`src/rtl/core_dispatcher.sv`:
```
// core_dispatcher: accepts one task, seeds the selected cores, starts them and waits for completion or timeout.
module core_dispatcher #(
  parameter int NUM_OF_CORES = 4,
  parameter int REG_SIZE = 8,
  parameter int INSN_SIZE = 16,
  parameter int INSN_NUM = 16,
  parameter int START_GUARD = 2,
  parameter int TIMEOUT = 1024
) (
  input  logic clk,
  input  logic reset,
  input  logic task_valid,
  output logic task_ready,
  input  logic [NUM_OF_CORES-1:0] task_mask,
  input  logic [REG_SIZE-1:0] task_r0_base,
  input  logic [INSN_NUM*INSN_SIZE-1:0] task_insn,
  output logic [INSN_NUM*INSN_SIZE-1:0] insn_data,
  output logic [NUM_OF_CORES-1:0] start,
  output logic [NUM_OF_CORES-1:0] init_r0_flag,
  output logic [REG_SIZE*NUM_OF_CORES-1:0] init_r0_data,
  input  logic [NUM_OF_CORES-1:0] core_ready,
  output logic done,
  output logic timeout_err,
  output logic [15:0] busy_cycles
);
  localparam int TW = TIMEOUT > 1 ? $clog2(TIMEOUT) : 1;
  typedef enum logic [2:0] {IDLE, CHECK, START, GUARD, RUN, DONE} state_t;
  state_t state, nxt;
  logic [NUM_OF_CORES-1:0] mask;
  logic [3:0] guard;
  logic [TW-1:0] run_cnt;
  logic all_ready, tmo;
  assign all_ready = (core_ready & mask) == mask;
  assign tmo = TIMEOUT != 0 && run_cnt == TW'(TIMEOUT - 1);
  assign task_ready = state == IDLE;
  assign start = state == START ? mask : '0;
  assign init_r0_flag = start;
  assign done = state == DONE;
  always_comb begin
    nxt = state;
    case (state)
      IDLE:  if (task_valid) nxt = task_mask == '0 ? DONE : CHECK;
      CHECK: if (all_ready) nxt = START;
      START: nxt = GUARD;
      GUARD: if (guard <= 4'd1) nxt = RUN;
      RUN:   if (all_ready || tmo) nxt = DONE;
      default: nxt = IDLE;
    endcase
  end
  always_ff @(posedge clk or posedge reset) begin
    if (reset) begin
      state <= IDLE;
      mask <= '0;
      insn_data <= '0;
      init_r0_data <= '0;
      guard <= '0;
      run_cnt <= '0;
      busy_cycles <= '0;
      timeout_err <= 1'b0;
    end else begin
      state <= nxt;
      if (state == IDLE && task_valid) begin
        mask <= task_mask;
        insn_data <= task_insn;
        timeout_err <= 1'b0;
        for (int i = 0; i < NUM_OF_CORES; i++)
          init_r0_data[i*REG_SIZE +: REG_SIZE] <= task_r0_base + REG_SIZE'(i);
      end
      // the START cycle counts as the first guard cycle
      if (state == START) begin
        guard <= 4'(START_GUARD - 1);
        run_cnt <= '0;
        busy_cycles <= 16'd1;
      end
      if (state == GUARD) guard <= guard - 4'd1;
      if (state == RUN) run_cnt <= run_cnt + TW'(1);
      if (state == GUARD || state == RUN) busy_cycles <= busy_cycles + 16'(busy_cycles != 16'hFFFF);
      if (state == RUN && !all_ready && tmo) timeout_err <= 1'b1;
    end
  end
endmodule
```
`config.mk`:
```
export PLATFORM = ihp-sg13g2
export DESIGN_NAME = core_dispatcher
export DESIGN_NICKNAME = d
export VERILOG_FILES = /design/src/rtl/core_dispatcher.sv
export SDC_FILE = /design/constraint.sdc
export NUM_CORES = 1
export LEC_CHECK = 0
export ABC_AREA = 1
export BUFFER_PORTS_ARGS = -buffer_cell sg13g2_buf_2
export CORE_MARGIN = 30
export CORE_UTILIZATION = 53
export CTS_CLUSTER_SIZE = 6
export DETAILED_ROUTE_END_ITERATION = 8
export PLACE_DENSITY = 0.95
export SLEW_MARGIN = 20
export SYNTH_ARGS = -nofsm -noshare
export SYNTH_HDL_FRONTEND = slang
export SYNTH_SLANG_ARGS = --single-unit
```
`constraint.sdc`:
```
create_clock -name clk -period 21.8 [get_ports clk]
set_clock_uncertainty 0.15 [all_clocks]
set_input_delay 4.36 -clock clk [delete_from_list [all_inputs] [get_ports clk]]
set_output_delay 4.36 -clock clk [all_outputs]
set_load 0.01 [all_outputs]
```
==> results of run 1 <==
-- per-stage QoR --
step | std cells | setup WS [ns] | area [µm²] | hold WS [ns]
after detailed placement | 1591 | 15.12 | 29200 | 0.135
after CTS | 1656 | 15.40 | 31900 | 0.144
after floorplan | 949 | 11.62 | 23500 | 0.115
final | 1656 | 15.38 | 31900 | 0.139
after global placement | 1591 | 15.19 | 29200 | 0.131
after global routing | 1656 | 15.23 | 31900 | 0.157
-- worst max path at each step --
stage,start,to,slack (ns),cells after the start
after floorplan,reset,busy_cycles[0]$_DFFE_PP0P_,11.62,1
after global placement,task_valid,insn_data[232]$_DFFE_PP0P_,15.19,11
after detailed placement,task_valid,insn_data[230]$_DFFE_PP0P_,15.12,11
after CTS,task_valid,insn_data[230]$_DFFE_PP0P_,15.40,11
after global routing,task_valid,insn_data[230]$_DFFE_PP0P_,15.23,11
final,task_valid,insn_data[230]$_DFFE_PP0P_,15.38,11
-- layout make-up --
cell class              instances  share of cell area [%]
clock buffers                  65                    8.61
inverters                      74                    1.28
multi-input cells             503                    21.4
flip-flops and latches        324                    49.7
repair buffers                690                    19.0
-- cell usage in the layout, fill, tap and decap left out --
master      n
a21o_1      5
a21oi_1    35
a22oi_1     9
buf_1     101
buf_16     56
buf_2     589
buf_8       9
dfrbpq_1  324
inv_1      73
inv_4       1
mux2_1    259
nand2_1    51
nand2_2    10
nand2b_1    3
nand3_1    24
nand4_1     2
nor2_1     44
nor2_2      4
nor2b_1     7
nor3_1      7
nor3_2      2
o21ai_1    37
xnor2_1     1
xor2_1      3
-- state kept, by name, summed over array words and instances (netlist names) --
register	count
mask	4
init_r0_data	30
busy_cycles	16
insn_data	256
run_cnt	10
timeout_err	1
guard	4
state	3
-- logic make-up after synthesis --
| family | count (synthesis) | synth area share, % |
|---|---|---|
| buf+inv | 122 | 3.53 |
| simple gates | 154 | 5.39 |
| xor+xnor | 4 | 0.247 |
| flops | 324 | 67.4 |
| compound gates | 86 | 3.46 |
| mux | 259 | 20.0 |
-- per-layer routing --
metal   wire length, µm  vias to the layer above  part of all wire [%]
Metal4             2510                        2                   3.3
Metal1                -                     4910                     -
Metal5                3                        -                0.0040
Metal3            37200                      406                    50
Metal2            35300                     5229                    47
-- critical path, stage by stage --
cell and delay (ns):
buf_2 0.05, inv_1 0.04, nor2_1 0.11, buf_1 0.23, buf_1 0.23, buf_1 0.20, buf_1 0.23, buf_1 0.25
buf_1 0.27, buf_1 0.26, mux2_1 0.22
-- power groups by stage --
stage / combinational (W) / sequential (W) / clock (W)
global placement: 0.000640 / 0.00129 / 0
global route: 0.000718 / 0.00133 / 0.000609
finish: 0.000681 / 0.00131 / 0.000589
detailed placement: 0.000668 / 0.00130 / 0
CTS: 0.000678 / 0.00131 / 0.000589
floorplan: 0.000282 / 0.00134 / 0
==> results.md, run 1 <==
* DR pass1 iterations at 5
* RSZ-0062 raised after global routing: no
* Die Y at 271 µm
* Fin. Hold Viols at 0
* Vias in the first global route at 10.8k
* Post-DR vias/cell at 6.37
* Cells after synthesis at 949
* Register share of total power at 50.8%
* Synth Area per Inst at 24.8 µm²
* Die Area at 73300 µm²
* Slew Limit Fails at 0
* Num rows at 55
* # port buffers at 589
* Yosys cell types at 24
* WS Path Type: in -> reg
* Hold Crit Start: init_r0_data[1]$_DFFE_PP0P_
* P&R area growth vs syn at 35.7%
* P_leak at 1060 nW
* N_taps at 0
* Fmax at 156 MHz
* Share of layout cells above drive strength 1 at 40.5%
* Iter 0 DRT Violations at 735
* Register bit total from synthesis at 324
* Layout Nets at 1931
* Synth Cell Area at 23500 µm²
* Drt drc at 0
* Worst-margin pin slew at 0.293 ns
* GRT Metal3 Usage at 22.1%
* Clock network fraction of total power at 22.8%
* Synth warn at 1
* GRT Overall Usage at 12.8%
* Critical Path End Type: flip-flop
* # fillers at 1559
* Post-synthesis sequential area ratio at 67.4%
* Max-cap viol count at 0
* Initial antenna violation count at 0
* Worst setup SP type: input port
* Pwr/cell area at 80.7 nW/µm²
* Post-Route WL at 75.0 mm
* Hold Crit Class: reg -> reg
* Setup TNS Final at 0 ns
* CTS tree: done
* Sequential cell area at 15900 µm²
* I/O pin total at 590
* CP Max Fanout at 8
* Via count at 10.5k
* Reg2reg end: insn_data[230]$_DFFE_PP0P_
* Core area at 43700 µm²
* Cts bufs inserted at 63
* Commonest cells in the netlist: dfrbpq_1, mux2_1, inv_1
* Clock latency on the worst-skew pair at 0.33 ns
* HPWL after detailed placement at 59.2 mm
* Ys flop type: dfrbpq_1
* Worst IR Drop VDD at 934 µV
* Hold buffer count at CTS at 0
* Largest net degree at the start of global routing at 9
* Count leader, synth: dfrbpq_1
* Hold Path Stages at 2
* Finished Core Util at 73.1%
* Synth Net Count at 1224
* Power Internal at 0.00193 W
* Total power at 0.00258 W
* Status: finished clean
* Launch point of the worst reg-to-reg path: state[0]$_DFFE_PP0P_
* GRT busiest layer: Metal2
* Starting density of the core at 53.9%
* Metal2 usage at 29.4%
* Routed Antenna Nets at 0
* Crit path DAT at 6.47 ns
* R2R depth at 11
* GP Congestion at 0.665
* Number of setup buffers added after CTS at 0
* Post-route minimum period at 6.42 ns
* Post-cts repair resize count at 0
* Clock Tree Root: buf_8
* Metal4 Resource Use GR at 0.171%
* Clock-pin transition on the worst setup and hold timing paths at 0.02 ns
* Number of diodes at 0
* Switching Power at 0.000644 W
* Total grt overflow at 0
* Clock Sinks at 324
* Setup violators final at 0
* Hold EP: init_r0_data[1]$_DFFE_PP0P_
* Combinational power share at 26.4%
* Period utilization at 29.4%
* Wire length per cell at 45.3 µm
* H-tree levels at 3
* Top cell type's share of synthesized area at 67.4%
* Worst path required time at 21.85 ns
* R2R setup slack at 19.03 ns
* Max_slew headroom at 88.3%
* Multi-input logic area at 6840 µm²
* CTS Buffer Depth at 3
* DIE WIDTH at 271 µm
* Max-fanout violation count at 0
* Switch share at 25.0%
* First-pass GRT wire length at 101 mm
* Leading area contributor after synthesis: dfrbpq_1
* Ranking of synthesized cells by area: dfrbpq_1, mux2_1, inv_1, nand2_1, o21ai_1
Note: power is estimated with default switching activity, not from simulation.
==> run 2, diff against run 1 <==
--- a/config.mk
+++ b/config.mk
@@ -8,10 +8,10 @@
 export ABC_AREA = 1
 export BUFFER_PORTS_ARGS = -buffer_cell sg13g2_buf_2
 export CORE_MARGIN = 30
-export CORE_UTILIZATION = 53
+export CORE_UTILIZATION = 49
 export CTS_CLUSTER_SIZE = 6
 export DETAILED_ROUTE_END_ITERATION = 8
-export PLACE_DENSITY = 0.95
+export PLACE_DENSITY = 0.89
 export SLEW_MARGIN = 20
 export SYNTH_ARGS = -nofsm -noshare
 export SYNTH_HDL_FRONTEND = slang
==> constraint.sdc (replaced) <==
create_clock -name clk -period 6.7 [get_ports clk]
set_clock_uncertainty 0.15 [all_clocks]
set_input_delay 1.34 -clock clk [delete_from_list [all_inputs] [get_ports clk]]
set_output_delay 1.34 -clock clk [all_outputs]
set_load 0.01 [all_outputs]
==> run 2 against run 1 <==
Sequential cell count did not move. Wire length fell by 6.0%. Hold slack improved by 0.0011 ns.
==> results.md, run 2 (synthesis gave the netlist of run 1 again) <==
* CTS Buffer Depth at 3 (unchanged)
* # port buffers at 589 (unchanged)
* WL Metal4 at 1.16 mm (-54%)
* Power Internal at 0.00630 W (+230%)
* Clock Tree Root: buf_8
* RSZ-0062 raised after global routing: no
* DR pass1 iterations at 4 (-1)
* Max-cap viol count at 0 (unchanged)
* # fillers at 1930 (+24%)
* Post-route minimum period at 3.19 ns
* Worst-margin pin slew at 0.435 ns (+0.143 ns)
* Drt drc at 0 (unchanged)
* Cts bufs inserted at 63 (unchanged)
* Total grt overflow at 0 (unchanged)
* Largest net degree at the start of global routing at 9 (unchanged)
* Switch share at 24.3% (-0.65 points)
* CTS tree: done
* Share of layout cells above drive strength 1 at 40.5% (about the same)
* Starting density of the core at 49.9% (-3.9 points)
* Crit path DAT at 3.24 ns (-3.23 ns)
* WHS at 0.140 ns (+0.00112 ns)
* H-tree levels at 3 (unchanged)
* Setup TNS Final at 0 ns (unchanged)
* GRT Overall Usage at 11.3% (-1.4 points)
* DRT Metal2 WL at 35.8 mm (+1.4%)
* N_taps at 0 (unchanged)
* Fin. Hold Viols at 0 (unchanged)
* Core area at 47200 µm² (+7.9%)
* Slew Limit Fails at 0 (unchanged)
* Iter 0 DRT Violations at 490 (-33%)
* GP Congestion at 0.657 (-1.2%)
* Initial antenna violation count at 0 (unchanged)
* Vias in the first global route at 10.7k (-0.71%)
* Worst path required time at 6.75 ns (-15.10 ns)
* Top flop regs: insn_data: 256 flops, init_r0_data: 30 flops, busy_cycles: 16 flops
* First-pass GRT wire length at 96.1 mm (-4.8%)
* Worst IR Drop VDD at 3120 µV (+230%)
* Routed Antenna Nets at 0 (unchanged)
* Total power at 0.00832 W (+220%)
* Worst setup SP type: input port
* Max reg flops at 256 (unchanged)
* I/O pin total at 590 (unchanged)
* Critical Path End Type: flip-flop
* Final worst slack at 3.51 ns (-11.87 ns)
* P&R area growth vs syn at 35.9%
* Register share of total power at 50.9% (about the same)
* Most flops, register: insn_data
* Status: finished clean
* Die Y at 279 µm (+3.1%)
* Via count at 10.0k (-4.8%)
* CP Max Fanout at 8 (unchanged)
* Max_slew headroom at 82.6% (-5.7 points)
* DIE WIDTH at 279 µm (+3.1%)
* Die Area at 78000 µm² (+6.3%)
* Switching Power at 0.00202 W (+210%)
* Hold buffer count at CTS at 0 (unchanged)
* Clock latency on the worst-skew pair at 0.32 ns (about the same)
* Commonest non-fill, non-tap cell in the layout: buf_2
* P_leak at 1250 nW (+18%)
* Multi-input logic area at 6840 µm² (unchanged)
* Pwr/cell area at 260 nW/µm² (+220%)
* Sequential cell area at 15900 µm² (unchanged)
* Clock Sinks at 324 (unchanged)
* Wire length per cell at 42.4 µm (-6.4%)
* Number of setup buffers added after CTS at 0 (unchanged)
* Number of diodes at 0 (unchanged)
* Most frequent cells in the layout: buf_2, dfrbpq_1, mux2_1
* Max-fanout violation count at 0 (unchanged)
* Hold Crit Class: reg -> reg
* WS Path Type: in -> reg
* Post-Route WL at 70.4 mm (-6.0%)
* WL Metal3 at 33.3 mm (-10%)
* Period utilization at 47.6%
* DP Worst Slack at 3.19 ns (-11.93 ns)
* Clock network fraction of total power at 22.9% (about the same)
* Post-DR vias/cell at 6.04 (-5.2%)
* Layout Nets at 1937 (+0.31%)
* HPWL after detailed placement at 56.8 mm (-4.0%)
* Fmax at 314 MHz
* Post-cts repair resize count at 0 (unchanged)
* Num rows at 57 (+3.6%)
* Combinational power share at 26.2% (-0.2 points)
* Setup violators final at 0 (unchanged)
* Clock-pin transition on the worst setup and hold timing paths at 0.02 ns (about the same)
==> run 2: area by class of cell <==
class                           count  share of cell area, %
Inverter                           74                   1.28
Sequential cell                   324                   49.6
Clock buffer                       65                   8.60
Multi-Input combinational cell    503                   21.4
Timing Repair Buffer              696                   19.1
==> run 2: power by group through the flow <==
stage               Combinational, W  Clock [W]  Sequential [W]
finish                       0.00218    0.00190         0.00424
global route                 0.00232    0.00197         0.00430
CTS                          0.00219    0.00191         0.00424
detailed placement           0.00216          0         0.00422
global placement             0.00210          0         0.00419
floorplan                   0.000919          0         0.00433
==> run 2: metrics by stage <==
step	std cells	utilization, %	instance area [µm²]
floorplan	949	-	23500
global placement	1597	62.0	29200
detailed placement	1597	62.0	29200
CTS	1662	67.8	32000
global route	1662	67.8	32000
finish	1662	67.8	32000
==> run 2: worst paths after layout <==
path                                            from                          to  slack (ns)  cells after the start
worst min register to register  guard[3]$_DFFE_PP0P_        guard[3]$_DFFE_PP0P_        0.14                      1
worst min-delay path            guard[3]$_DFFE_PP0P_        guard[3]$_DFFE_PP0P_        0.14                      1
worst max-delay path                      task_valid  insn_data[174]$_DFFE_PP0P_        3.51                      9
min in group asynchronous                      reset  insn_data[149]$_DFFE_PP0P_        1.09                      2
worst max register to register  state[0]$_DFFE_PP0P_  insn_data[174]$_DFFE_PP0P_        4.12                      9
max in group asynchronous                      reset    insn_data[1]$_DFFE_PP0P_        3.77                      8
==> run 2: metal layers <==
layer | part of all wire (%) | up-vias | global-route usage (%)
Metal5 | 0.21 | - | 0.0799
Metal1 | - | 4910 | -
Metal2 | 51 | 4899 | 26.8
Metal4 | 1.7 | 8 | 0.0442
Metal3 | 47 | 223 | 19.1
==> run 2: worst max-delay path, stage by stage <==
cell and delay (ns):
buf_2 0.05, inv_1 0.04, nor2_1 0.34, buf_1 0.29, buf_1 0.24, buf_1 0.21, buf_1 0.24, buf_1 0.26
mux2_1 0.22
==> run 3, diff against run 2 <==
==> constraint.sdc (replaced) <==
create_clock -name clk -period 3 [get_ports clk]
set_clock_uncertainty 0.15 [all_clocks]
set_input_delay 0.6 -clock clk [delete_from_list [all_inputs] [get_ports clk]]
set_output_delay 0.6 -clock clk [all_outputs]
set_load 0.01 [all_outputs]
==> run 3 against run 2 <==
Via count grew 0.70%. Sequential power up 120%. Worst setup slack got worse by 2.5 ns. Critical path type is now reg -> out.
==> results.md, run 3 (synthesis gave the netlist of run 1 again) <==
* Starting density of the core at 49.9% (unchanged)
* P&R area growth vs syn at 36.6%
* Max_slew headroom at 87.3% (+4.7 points)
* Routed Antenna Nets at 0 (unchanged)
* Worst path slowest cell: dfrbpq_1
* CP Max Fanout at 5 (-3)
* I/O pin total at 590 (unchanged)
* Worst-margin pin slew at 0.317 ns (-0.118 ns)
* Worst path bufs/invs at 4 (-3)
* Pwr/cell area at 580 nW/µm² (+120%)
* HPWL after detailed placement at 56.9 mm (about the same)
* First-pass GRT wire length at 96.8 mm (+0.71%)
* P_leak at 1260 nW (+0.76%)
* Critical path, cell by cell: inv_1, nor2_1, inv_1, nor2_1, inv_1, nor2b_1, buf_2
* DR pass1 iterations at 5 (+1)
* Number of diodes at 0 (unchanged)
* Vias in the first global route at 10.7k (+0.22%)
* Total power at 0.0187 W (+120%)
* DP Worst Slack at 0.856 ns (-2.33 ns)
* Status: finished clean
* Die Area at 78000 µm² (unchanged)
* Top flop regs: insn_data: 256 flops, init_r0_data: 30 flops, busy_cycles: 16 flops
* Die Y at 279 µm (unchanged)
* Period utilization at 65.8%
* Setup TNS Final at 0 ns (unchanged)
* GRT Overall Usage at 11.4% (+0.12 points)
* CTS Buffer Depth at 3 (unchanged)
* Share of layout cells above drive strength 1 at 40.7% (+0.19 points)
* Most flops, register: insn_data
* Number of setup buffers added after CTS at 0 (unchanged)
* Max-cap viol count at 0 (unchanged)
* Post-DR vias/cell at 6.02 (-0.32%)
* N_taps at 0 (unchanged)
* Crit path DAT at 1.22 ns (-2.02 ns)
* Core area at 47200 µm² (unchanged)
* Fmax at 506 MHz
* # port buffers at 589 (unchanged)
* Total grt overflow at 0 (unchanged)
* Iter 0 DRT Violations at 505 (+3.1%)
* Post-cts repair resize count at 0 (unchanged)
* Clock Sinks at 324 (unchanged)
* Clock Tree Root: buf_8
* RSZ-0062 raised after global routing: no
* Largest net degree at the start of global routing at 9 (unchanged)
* Cell mode on critical path: inv_1
* Commonest non-fill, non-tap cell in the layout: buf_2
* Hold Crit Class: reg -> reg
* Cts bufs inserted at 63 (unchanged)
* Num rows at 57 (unchanged)
* Setup violators final at 0 (unchanged)
* Post-Route WL at 71.1 mm (+0.95%)
* WS Path Type: reg -> out
* Worst path required time at 2.25 ns (-4.50 ns)
* CTS tree: done
* Clock-pin transition on the worst setup and hold timing paths at 0.02 ns (about the same)
* WHS at 0.139 ns (-0.000983 ns)
* Hold buffer count at CTS at 0 (unchanged)
* Initial antenna violation count at 0 (unchanged)
* Post-route minimum period at 1.97 ns
* Max reg flops at 256 (unchanged)
* Wire length per cell at 42.3 µm (about the same)
* Worst IR Drop VDD at 12000 µV (+280%)
* Most frequent cells in the layout: buf_2, dfrbpq_1, mux2_1
* Slew Limit Fails at 0 (unchanged)
* CP max stage delay at 0.22 ns (-0.12 ns)
* Drt drc at 0 (unchanged)
* Final worst slack at 1.03 ns (-2.49 ns)
* GP Congestion at 0.657 (about the same)
* Layout Nets at 1954 (+0.88%)
* Critical path's top delay family: buffers and inverters
* Max-fanout violation count at 0 (unchanged)
* Clock latency on the worst-skew pair at 0.32 ns (about the same)
* Critical Path End Type: output pin
* Fin. Hold Viols at 0 (unchanged)
* DIE WIDTH at 279 µm (unchanged)
* H-tree levels at 3 (unchanged)
* Via count at 10.1k (+0.70%)
* Worst setup SP type: flip-flop
==> run 3: cell count changes in the layout (fill, tap and decap cells not counted), sizes merged <==
cell  before  now
buf      761  778
==> run 3: final cells by class <==
type	instances	area (µm²)
clock buffer	65	2750
fill	1850	15000
sequential	324	15900
timing repair buffer	713	6280
inverter	74	414
multi-input combinational	503	6840
==> run 3: power by group <==
part	switching [W]	total [W]	internal [W]
Combinational	0.00240	0.00494	0.00254
Clock	0.00135	0.00426	0.00291
Sequential	0.000826	0.00947	0.00864
Total	0.00458	0.0187	0.0141
==> run 3: final timing paths <==
check	depth (start not counted)	start	slack (ns)	end
max in group asynchronous	6	reset	1.48	insn_data[216]$_DFFE_PP0P_
min in group asynchronous	3	reset	0.53	insn_data[8]$_DFFE_PP0P_
min reg2reg	2	init_r0_data[1]$_DFFE_PP0P_	0.14	init_r0_data[1]$_DFFE_PP0P_
max	7	state[1]$_DFFE_PP0P_	1.03	start[2]
max reg2reg	7	state[0]$_DFFE_PP0P_	1.08	insn_data[188]$_DFFE_PP0P_
min	2	init_r0_data[1]$_DFFE_PP0P_	0.14	init_r0_data[1]$_DFFE_PP0P_
==> run 3: stage by stage <==
stage | utilization, % | cells | instance area, µm²
after floorplan | - | 949 | 23500
after detailed placement | 62.4 | 1614 | 29400
after global placement | 62.4 | 1614 | 29400
final | 68.2 | 1679 | 32200
after global routing | 68.2 | 1679 | 32200
after CTS | 68.2 | 1679 | 32200
==> run 3: worst min-delay path, stage by stage (launching register included) <==
cell,delay (ns)
dfrbpq_1,0.17
inv_1,0.03
a21oi_1,0.05
==> run 3: metal layers <==
metal	routed length, µm	global-route usage (%)	vias to the layer above
Metal1	-	-	4961
Metal2	35400	26.5	4941
Metal3	34300	19.6	206
Metal4	1330	0.277	2
Metal5	3	0	-
